[config.mk]
export PLATFORM = asap7
export DESIGN_NAME = instruction_cache_responder
export DESIGN_NICKNAME = d
export VERILOG_FILES = /design/src/rtl/instruction_cache_responder.sv
export SDC_FILE = /design/constraint.sdc
export NUM_CORES = 1
export LEC_CHECK = 0
export BUFFER_PORTS_ARGS = -buffer_cell BUFx3_ASAP7_75t_R
export CORE_UTILIZATION = 30
export CORNER = WC
export CTS_BUF_LIST = BUFx8_ASAP7_75t_R
export DETAILED_ROUTE_END_ITERATION = 7
export PLACE_DENSITY = 0.53
export SYNTH_ARGS = -nofsm -noshare
export SYNTH_HDL_FRONTEND = slang
export SYNTH_SLANG_ARGS = --single-unit
[constraint.sdc]
# times in ps, capacitances in fF
create_clock -name clock -period 860 [get_ports clock]
set_input_delay 258 -clock clock [delete_from_list [all_inputs] [get_ports clock]]
set_output_delay 258 -clock clock [all_outputs]
set_load 0.5 [all_outputs]
[src/rtl/instruction_cache_responder.sv]
// instruction_cache_responder
//   Responder side of the instruction-fetch interface. Looks each accepted
//   fetch up in a direct-mapped, one-word-per-line cache. On a miss it reads
//   the word from backing memory over a req/ack handshake, installs it, and
//   then responds.
// Ports
//   clock, reset_n                : clock, async active-low reset
//   req_valid/req_addr/req_ready  : fetch request channel (addr[1:0] ignored)
//   resp_valid/resp_instruction/resp_hit : one-cycle response pulse + data
//   flush                         : invalidate every line
//   mem_req/mem_addr              : backing-memory read request (level)
//   mem_ack/mem_rdata             : backing-memory data return
module instruction_cache_responder #(
  parameter int LINES = 16
) (
  input  logic        clock,
  input  logic        reset_n,
  input  logic        req_valid,
  input  logic [31:0] req_addr,
  output logic        req_ready,
  output logic        resp_valid,
  output logic [31:0] resp_instruction,
  output logic        resp_hit,
  input  logic        flush,
  output logic        mem_req,
  output logic [31:0] mem_addr,
  input  logic        mem_ack,
  input  logic [31:0] mem_rdata
);
  localparam int IW = $clog2(LINES);
  localparam int TW = 30 - IW;

  typedef enum logic {S_IDLE, S_FILL} state_t;

  state_t           r_state, w_state_nxt;
  logic [LINES-1:0] r_valid, w_valid_nxt;
  logic [TW-1:0]    r_tag  [LINES];
  logic [31:0]      r_data [LINES];
  logic [29:0]      r_fill_waddr;   // word address of the fill in flight

  logic [IW-1:0]    w_idx;
  logic [TW-1:0]    w_tag;
  logic [IW-1:0]    w_fidx;
  logic [TW-1:0]    w_ftag;
  logic             w_hit, w_miss, w_fill_done;
  logic             w_unused;

  assign w_idx    = req_addr[IW+1:2];
  assign w_tag    = req_addr[31:IW+2];
  assign w_fidx   = r_fill_waddr[IW-1:0];
  assign w_ftag   = r_fill_waddr[29:IW];
  assign mem_addr = {r_fill_waddr, 2'b00};
  assign w_unused = ^req_addr[1:0];

  always_ff @(posedge clock or negedge reset_n) begin
    if (!reset_n) r_state <= S_IDLE;
    else          r_state <= w_state_nxt;
  end

  // req_ready/mem_req decode straight from state so a reset mid-fill drops
  // mem_req immediately.
  always_comb begin
    w_state_nxt = r_state;
    w_hit       = 1'b0;
    w_miss      = 1'b0;
    w_fill_done = 1'b0;
    req_ready   = 1'b0;
    mem_req     = 1'b0;
    case (r_state)
      S_IDLE: begin
        req_ready = 1'b1;
        if (req_valid) begin
          if (r_valid[w_idx] && (r_tag[w_idx] == w_tag)) begin
            w_hit = 1'b1;
          end else begin
            w_miss      = 1'b1;
            w_state_nxt = S_FILL;
          end
        end
      end
      S_FILL: begin
        mem_req = 1'b1;
        if (mem_ack) begin
          w_fill_done = 1'b1;
          w_state_nxt = S_IDLE;
        end
      end
      default: w_state_nxt = S_IDLE;
    endcase
  end

  // Flush clears everything, but a fill landing on the same edge wins for
  // its own line.
  always_comb begin
    w_valid_nxt = r_valid;
    if (flush)       w_valid_nxt = '0;
    if (w_fill_done) w_valid_nxt[w_fidx] = 1'b1;
  end

  always_ff @(posedge clock or negedge reset_n) begin
    if (!reset_n) r_valid <= '0;
    else          r_valid <= w_valid_nxt;
  end

  // Tag/data arrays carry no reset; the valid bits gate them.
  always_ff @(posedge clock) begin
    if (w_fill_done) begin
      r_tag[w_fidx]  <= w_ftag;
      r_data[w_fidx] <= mem_rdata;
    end
  end

  always_ff @(posedge clock or negedge reset_n) begin
    if (!reset_n) begin
      resp_valid       <= 1'b0;
      resp_hit         <= 1'b0;
      resp_instruction <= '0;
      r_fill_waddr     <= '0;
    end else begin
      resp_valid <= 1'b0;
      if (w_hit) begin
        resp_valid       <= 1'b1;
        resp_hit         <= 1'b1;
        resp_instruction <= r_data[w_idx];
      end else if (w_fill_done) begin
        resp_valid       <= 1'b1;
        resp_hit         <= 1'b0;
        resp_instruction <= mem_rdata;
      end
      if (w_miss) r_fill_waddr <= req_addr[31:2];
    end
  end
endmodule

==> results of run 1 <==
[per-stage QoR]
stage	hold WS, ps	setup TNS [ps]	cell area, um^2	utilization
after floorplan	80.1	0	715	-
after global placement	83.6	-7942	731	0.309
after detailed placement	84.1	-7798	731	0.309
after CTS	84.1	0	764	0.323
after global routing	86.9	0	764	0.323
final	84.3	-0.229	764	0.323
[power by group]
group,internal [mW],leakage (nW),total [mW],switching [mW]
logic,0.828,5040,1.41,0.574
clock network,0.507,575,0.923,0.415
registers,1.99,3070,2.28,0.287
[area by class of cell]
cell class / count / area (um^2)
well taps: 451 / 13.2
tie cells: 83 / 3.63
repair buffers: 431 / 41.5
clock inverters: 84 / 4.97
clock buffers: 159 / 27.8
fillers: 10800 / 1600
multi-input cells: 3598 / 350
flip-flops and latches: 1009 / 301
inverters: 493 / 21.8
[state kept, by name, indices dropped and copies added, names as in the netlist]
register          cells
r_tag               416
r_valid              16
r_fill_waddr         30
resp_instruction     32
resp_hit              1
r_state               1
r_data              512
resp_valid            1
[placed cells by master (no fill, tap or decap), types with 7 or more instances in the layout]
cell type,netlist,routed
NAND2x1,942,941
DFFHQNx1,928,928
OA21x2,558,558
INVx1,491,551
AO21x1,525,525
OA211x2,420,420
AND3x1,347,347
NOR2x1,241,241
BUFx3,22,187
OR3x1,175,175
BUFx8,0,159
BUFx2,477,130
DFFASRHQNx1,81,81
TIEHIx1,1,81
AND2x2,75,75
BUFx6f,8,73
OR2x2,51,51
OAI21x1,43,43
OR5x1,42,42
BUFx5,0,37
AOI21x1,34,34
AO211x2,34,34
AO33x2,15,15
NOR3x1,15,15
OA33x2,13,13
AO22x1,10,10
AND5x1,10,10
OR4x1,8,8
INVx2,0,7
INVx4,0,7
AOI22x1,7,7
[path summary, 6_finish.rpt]
check	depth (start not counted)	from	slack, ps	endpoint
hold / removal	1	r_valid[8]	84	r_valid[8]
max in group asynchronous	2	reset_n	527	resp_instruction[7]
min in group asynchronous	1	reset_n	144	r_fill_waddr[27]
setup reg to reg	12	r_tag[15][22]	140	resp_instruction[21]
hold reg to reg	1	r_valid[8]	84	r_valid[8]
setup / recovery	14	req_addr[3]	-0.2	r_fill_waddr[0]
[layer usage]
layer / up-vias / wire, um
M7: - / 0
M6: 0 / 0
M5: 0 / 318
M4: 301 / 1770
M3: 2821 / 9320
M2: 29800 / 8430
M1: 19100 / -
[kinds of logic (layout without fill, tap and decap cells)]
| kind of cell | Yosys count | after routing |
|---|---|---|
| AND/OR/NAND/NOR | 1918 | 1918 |
| buffers and inverters | 1004 | 1167 |
| other | 2 | 83 |
| XOR/XNOR | 6 | 6 |
| flip-flops | 1009 | 1009 |
| AO/OA/AOI/OAI | 1674 | 1674 |
==> flow_summary.ini, run 1 <==
[status]
status = finished with violations
failed_checks = negative setup slack

[route]
vias = 52100
dr.pass1.iters = 4
viasPerCell = 8.25
dr.first_iter.drc_count = 1199
post_drt_wl_per_cell_um = 3.15
ant_nets = 0
drcViolationCount = 0
wl_um = 19800

[synthesis]
netlist.area_leader.share = 0.380
ys_async_sr_fraction = 0.0803
yosysTopAreaCell = DFFHQNx1
yosysMostFrequentCell = NAND2x1
synth_cell_type_count = 41
ys_top_cells_by_count = NAND2x1 (942), DFFHQNx1 (928), OA21x2 (558)
synth.yosys.seq_area_share = 0.424
synth-xor-area-share = 0.00135
netlist_area_um2 = 711
avgSynthCellArea_um2 = 0.127
synth_comb_area_leader = compound AO/OA/AOI/OAI gates
synthAdderAreaFrac = 0
ys_top_cells_by_area = DFFHQNx1 (38%), NAND2x1 (12%), OA21x2 (8.0%), OA211x2 (6.9%), AO21x1 (6.5%)
synth_ff_type = DFFHQNx1
syn_inst = 5613
ys_seq_elements = 1009
synth-compound-area-share = 0.250
yosys_warnings = 1
yosys.area_share.simple = 0.240

[placement]
hpwl_um = 11900
globalplace.congestion = 0.566
io_buffer_count = 132
dp_slack_ps = -134
dp.cells = 6065

[timing]
max_slew_margin = 0.114
rsz0062_at_grt = no
fin_crit_ps = 860
skew_ps = 15.5
postLayoutSetupSlackWorst_ps = -0.229
tightestPinTransition_ps = 284
min_period_over_period = 1.00
finalSetupViolations = 1
timing.fmax_ghz = 1.16
maxSlewViolCount = 0
hold_viol = 0

[worst_setup_path]
crit_required_ps = 999
path_class = in2reg
cp_cell_sequence = BUFx12 -> BUFx6f -> BUFx6f -> NAND2x1 -> OA211x2 -> OA33x2 -> AND2x2 -> XNOR2x2 -> AND5x1 -> AND4x2 -> BUFx2 -> AOI21x1 -> BUFx6f -> OA21x2
crit_fanout = 31
endpoint_kind = register
crit_arrival_ps = 1000
worstSetupStartpointType = primary input
cp_common_cell = BUFx6f
crit_buf_inv = 5
crit_slowest_cell = AND4x2
cp_top_family = buffers and inverters
max_stage_delay_ps = 78

[global_route]
busiest_layer = M2
m2_usage = 0.228
use_m4 = 0.0212
grt_first_pass_wirelength_um = 28200
grtUsageTotal = 0.0902
grtUsagem3 = 0.178
grt_start_max_net_pins = 88
first_global_vias = 44400
grt.overflow.total = 0

[die]
ios = 137
die_y_um = 50.7
core-area_um2 = 2360
initial_core_util = 0.301
die_area_um2 = 2570
row_count = 180
die_x_um = 50.7

[final_layout]
final_nets = 5822
layoutNonFillerInstCount = 6308
diodes = 0
layout-drive-gt1-share = 0.306
synthToLayoutAreaGrowth_pct = 7.39

[clock_network]
clock_latency_ps = 159
cts_tree = built
cts_resized = 0
cts_setup_buffers = 0
clockRootBuffer = BUFx8
hold_buffers = 0
numClockSinks = 1009
cts.path.max_buffers = 3
cts_inserted_buffers = 137
htreeDepth = 4
cts.reportedPaths.clkPinSlew_ps = 20

[power]
p_leak_nw = 8690
power_mw = 4.61
power_density_nw_per_um2 = 6030
vdd_drop_max_uv = 2400

[min_path]
hold_path_class = reg2reg

[job]
drv_cap = 0
(Power assumes the default switching activity.)
==> inputs of run 2 (changes only) <==
--- a/config.mk
+++ b/config.mk
@@ -6,6 +6,7 @@
 export NUM_CORES = 1
 export LEC_CHECK = 0
 export BUFFER_PORTS_ARGS = -buffer_cell BUFx3_ASAP7_75t_R
+export CORE_MARGIN = 1.5
 export CORE_UTILIZATION = 30
 export CORNER = WC
 export CTS_BUF_LIST = BUFx8_ASAP7_75t_R
==> flow_summary.ini, run 2 (synthesis results as in run 1) <==
[status]
status = complete, no violations

[timing]
maxSlewViolCount = 0
rsz0062_at_grt = no
timing.fmax_ghz = 1.19
max_slew_margin = 0.0828
tightestPinTransition_ps = 293
postLayoutSetupSlackWorst_ps = 18.2
hold_viol = 0
finalSetupViolations = 0
skew_ps = 15.9
fin_crit_ps = 842
min_period_over_period = 0.979

[placement]
dp.cells = 6060
place_area_um2 = 729
hpwl_um = 12000
io_buffer_count = 132
globalplace.congestion = 0.557
dp_slack_ps = -124

[route]
viasPerCell = 8.29
ant_nets = 0
wl_m3_um = 9280
wl_um = 20200
wl_m2_um = 8660
dr.first_iter.drc_count = 1191
drcViolationCount = 0
wl_m4_um = 1900
post_drt_wl_per_cell_um = 3.21
dr.pass1.iters = 4
vias = 52200

[global_route]
grt.overflow.total = 0
grt_first_pass_wirelength_um = 28500
first_global_vias = 44200
grt_start_max_net_pins = 84
grtUsageTotal = 0.0876

[die]
die_x_um = 51.7
die_y_um = 51.7
ios = 137
initial_core_util = 0.302
die_area_um2 = 2670
core-area_um2 = 2350
row_count = 179

[clock_network]
hold_buffers = 0
clockRootBuffer = BUFx8
cts.reportedPaths.clkPinSlew_ps = 21
numClockSinks = 1009
cts_setup_buffers = 0
cts_inserted_buffers = 136
cts_resized = 0
cts_tree = built
clock_latency_ps = 158
htreeDepth = 4
cts.path.max_buffers = 3

[final_layout]
fin_area_um2 = 762
multi_input_area_um2 = 350
largest_register = r_data
mostFrequentLayoutCells = NAND2x1 (941), DFFHQNx1 (928), OA21x2 (558)
largest_reg_flops = 512
diodes = 0
nFillCells = 10900
final_nets = 5819
final-seq-area_um2 = 301
largest_registers = r_data x512, r_tag x416, resp_instruction x32
synthToLayoutAreaGrowth_pct = 7.16
layout_commonest_cell = NAND2x1
layoutNonFillerInstCount = 6300
layout-drive-gt1-share = 0.306

[min_path]
hold_path_class = reg2reg

[power]
power_density_nw_per_um2 = 6050
vdd_drop_max_uv = 2110
pwr-share-clk = 0.201
switching_share = 0.277
internal_power_mw = 3.32
power_mw = 4.61
power.net_switching_mw = 1.28
power_frac_comb = 0.305
p_seq_frac = 0.494
p_leak_nw = 8630

[worst_setup_path]
endpoint_kind = register
crit_fanout = 17
crit_required_ps = 1003
worstSetupStartpointType = primary input
path_class = in2reg
crit_arrival_ps = 985

[job]
drv_cap = 0
==> run 2: critical path, stage by stage <==
cell     delay (ps)
BUFx12           33
INVx4            39
BUFx2            59
OA211x2          71
OR3x1            48
AO33x2           64
OR5x1            62
OR5x1            76
OR4x1            63
BUFx6f           35
BUFx6f           39
OR5x1            77
OA21x2           33
==> run 2: routing by layer <==
layer	up-vias	GRT usage	share of wire
M4	286	0.0216	0.094
M3	2909	0.169	0.46
M6	0	0	0
M5	0	0.0129	0.018
M2	29900	0.223	0.43
M7	-	0	0
M1	19100	-	-
==> run 2: area by class of cell <==
cell class | instances | share of cell area
Clock buffer | 161 | 0.0370
Multi-Input combinational cell | 3598 | 0.459
Sequential cell | 1009 | 0.395
Tie cell | 83 | 0.00476
Clock inverter | 79 | 0.00635
Tap cell | 448 | 0.0171
Inverter | 493 | 0.0286
Timing Repair Buffer | 429 | 0.0521
==> run 2: path summary, 6_finish.rpt <==
path                              from                   to  slack, ps  depth (start not counted)
setup / recovery           req_addr[2]  resp_instruction[2]         18                         13
hold reg to reg            r_valid[14]          r_valid[14]         84                          1
min in group asynchronous      reset_n     r_fill_waddr[22]        147                          1
max in group asynchronous      reset_n  resp_instruction[9]        517                          2
hold / removal             r_valid[14]          r_valid[14]         84                          1
setup reg to reg           r_tag[6][2]  resp_instruction[2]        153                         12
==> run 2: through the flow <==
stage,hold WS (ps),setup TNS [ps],util
2_1_floorplan,80.1,0,-
6_report,83.9,0,0.324
3_5_place_dp,84.0,-6725,0.310
5_1_grt,85.7,0,0.324
4_1_cts,84.1,0,0.324
3_3_place_gp,83.4,-6493,0.310
==> run 2: power groups by stage <==
| stage | logic [mW] | registers (mW) | clock network [mW] |
|---|---|---|---|
| finish | 1.41 | 2.28 | 0.928 |
| global route | 1.48 | 2.31 | 0.979 |
| CTS | 1.40 | 2.28 | 0.937 |
| detailed placement | 1.39 | 2.32 | 0 |
| global placement | 1.38 | 2.32 | 0 |
| floorplan | 1.24 | 2.28 | 0 |
==> inputs of run 3 (changes only) <==
--- a/config.mk
+++ b/config.mk
@@ -12,6 +12,7 @@
 export CTS_BUF_LIST = BUFx8_ASAP7_75t_R
 export DETAILED_ROUTE_END_ITERATION = 7
 export PLACE_DENSITY = 0.53
+export RECOVER_POWER = 25
 export SYNTH_ARGS = -nofsm -noshare
 export SYNTH_HDL_FRONTEND = slang
 export SYNTH_SLANG_ARGS = --single-unit
==> flow_summary.ini, run 3 (synthesis results as in run 1) <==
[status]
status = finished with violations
failed_checks = max-slew violations

[placement]
io_buffer_count = 132
globalplace.congestion = 0.557
dp.cells = 6060
hpwl_um = 12000
place_area_um2 = 729

[worst_setup_path]
cp_top_family = simple AND/OR/NAND/NOR gates
cp_common_cell = OR5x1
crit_required_ps = 1003
worstSetupStartpointType = primary input
cp_cell_sequence = BUFx12 -> INVx4 -> BUFx2 -> OA211x2 -> OR3x1 -> AO33x2 -> OR5x1 -> OR5x1 -> OR4x1 -> BUFx6f -> BUFx6f -> OR5x1 -> OA21x2
crit_slowest_cell = OR5x1
crit_arrival_ps = 987
r2r_cells = 10
cp.depth = 13
max_stage_delay_ps = 77
crit_buf_inv = 5
crit_fanout = 17
path_class = in2reg
endpoint_kind = register

[clock_network]
hold_buffers = 0
cts_setup_buffers = 0
cts.path.max_buffers = 3
numClockSinks = 1009
cts_inserted_buffers = 136
cts_tree = built
clockRootBuffer = BUFx8
cts_resized = 0
cts.reportedPaths.clkPinSlew_ps = 21
htreeDepth = 4
clock_latency_ps = 158

[final_layout]
final-seq-area_um2 = 301
largest_registers = r_data x512, r_tag x416, resp_instruction x32
mostFrequentLayoutCells = NAND2x1 (941), DFFHQNx1 (928), OA21x2 (558)
largest_reg_flops = 512
layoutNonFillerInstCount = 6300
fin_area_um2 = 762
diodes = 0
layout-drive-gt1-share = 0.306
synthToLayoutAreaGrowth_pct = 7.07
multi_input_area_um2 = 350
layout_commonest_cell = NAND2x1
nFillCells = 10900
largest_register = r_data
final_nets = 5819

[min_path]
hold_path_class = reg2reg
holdPathStages = 1

[route]
dr.pass1.iters = 4
drcViolationCount = 0
ant_nets = 0
viasPerCell = 8.29
vias = 52200
dr.first_iter.drc_count = 1141
post_drt_wl_per_cell_um = 3.21
wl_um = 20200

[die]
row_count = 179
initial_core_util = 0.302
die_x_um = 51.7
die_area_um2 = 2670
die_y_um = 51.7
core-area_um2 = 2350
ios = 137

[timing]
maxSlewViolCount = 415
min_period_over_period = 0.981
tightestPinTransition_ps = 475
finalSetupViolations = 0
fin_crit_ps = 844
skew_ps = 15.5
tns_ps = 0
rsz0062_at_grt = no
max_slew_margin = -0.485
timing.fmax_ghz = 1.19
hold_viol = 0

[global_route]
grt_first_pass_wirelength_um = 28500
first_global_vias = 44200
grt.overflow.total = 0
grtUsageTotal = 0.0876
grt_start_max_net_pins = 84

[power]
p_leak_nw = 8600
power_mw = 4.61
vdd_drop_max_uv = 2110
power_density_nw_per_um2 = 6050

[job]
drv_cap = 0
==> run 3: cell count changes in the layout (fill, tap and decap cells not counted) <==
cell,previous run,this run
BUFx4,2,1
BUFx6f,58,55
BUFx2,147,164
BUFx5,22,15
BUFx3,198,192
==> run 3: layer usage <==
| metal | share of wire | GRT usage | routed length, um | up-vias |
|---|---|---|---|---|
| M1 | - | - | - | 19100 |
| M4 | 0.092 | 0.0216 | 1860 | 290 |
| M7 | 0 | 0 | 0 | - |
| M3 | 0.46 | 0.169 | 9290 | 2851 |
| M2 | 0.43 | 0.223 | 8700 | 30000 |
| M6 | 0.00035 | 0 | 7 | 0 |
| M5 | 0.018 | 0.0129 | 365 | 4 |
==> run 3: power breakdown <==
part / leakage, nW / switching (mW) / internal, mW
Sequential: 3070 / 0.286 / 1.99
Combinational: 4960 / 0.576 / 0.826
Clock: 578 / 0.415 / 0.511
Total: 8600 / 1.28 / 3.33
==> run 3: cell type report <==
class                           count  area share
Clock buffer                      161      0.0370
Clock inverter                     79     0.00636
Inverter                          493      0.0286
Multi-Input combinational cell   3598       0.459
Sequential cell                  1009       0.396
Tap cell                          448      0.0172
Tie cell                           83     0.00477
Timing Repair Buffer              429      0.0513
==> run 3: path summary, 6_finish.rpt <==
check | slack (ps) | end | from
max in group asynchronous | 317 | resp_instruction[3] | reset_n
hold / removal | 83 | r_valid[12] | r_valid[12]
setup reg to reg | 154 | resp_instruction[16] | r_tag[13][22]
setup / recovery | 16 | resp_instruction[2] | req_addr[2]
hold reg to reg | 83 | r_valid[12] | r_valid[12]
min in group asynchronous | 192 | r_fill_waddr[22] | reset_n
==> run 3: per-stage QoR <==
stage / utilization / worst slack [ps] / hold WS (ps)
floorplan: - / 0.237 / 80.1
global placement: 0.310 / -118 / 83.4
detailed placement: 0.310 / -124 / 84.0
CTS: 0.324 / 46.8 / 84.1
global route: 0.324 / 25.2 / 85.7
finish: 0.324 / 16.4 / 83.0
==> run 3: worst register-to-register path: stages (launching register included) <==
cell and delay (ps):
DFFHQNx1 86, NAND2x1 18, OA211x2 58, OA211x2 50
OR4x1 69, AOI211x1 43, AND4x1 67, AND5x1 86
AND4x2 77, BUFx3 60, OA21x2 60
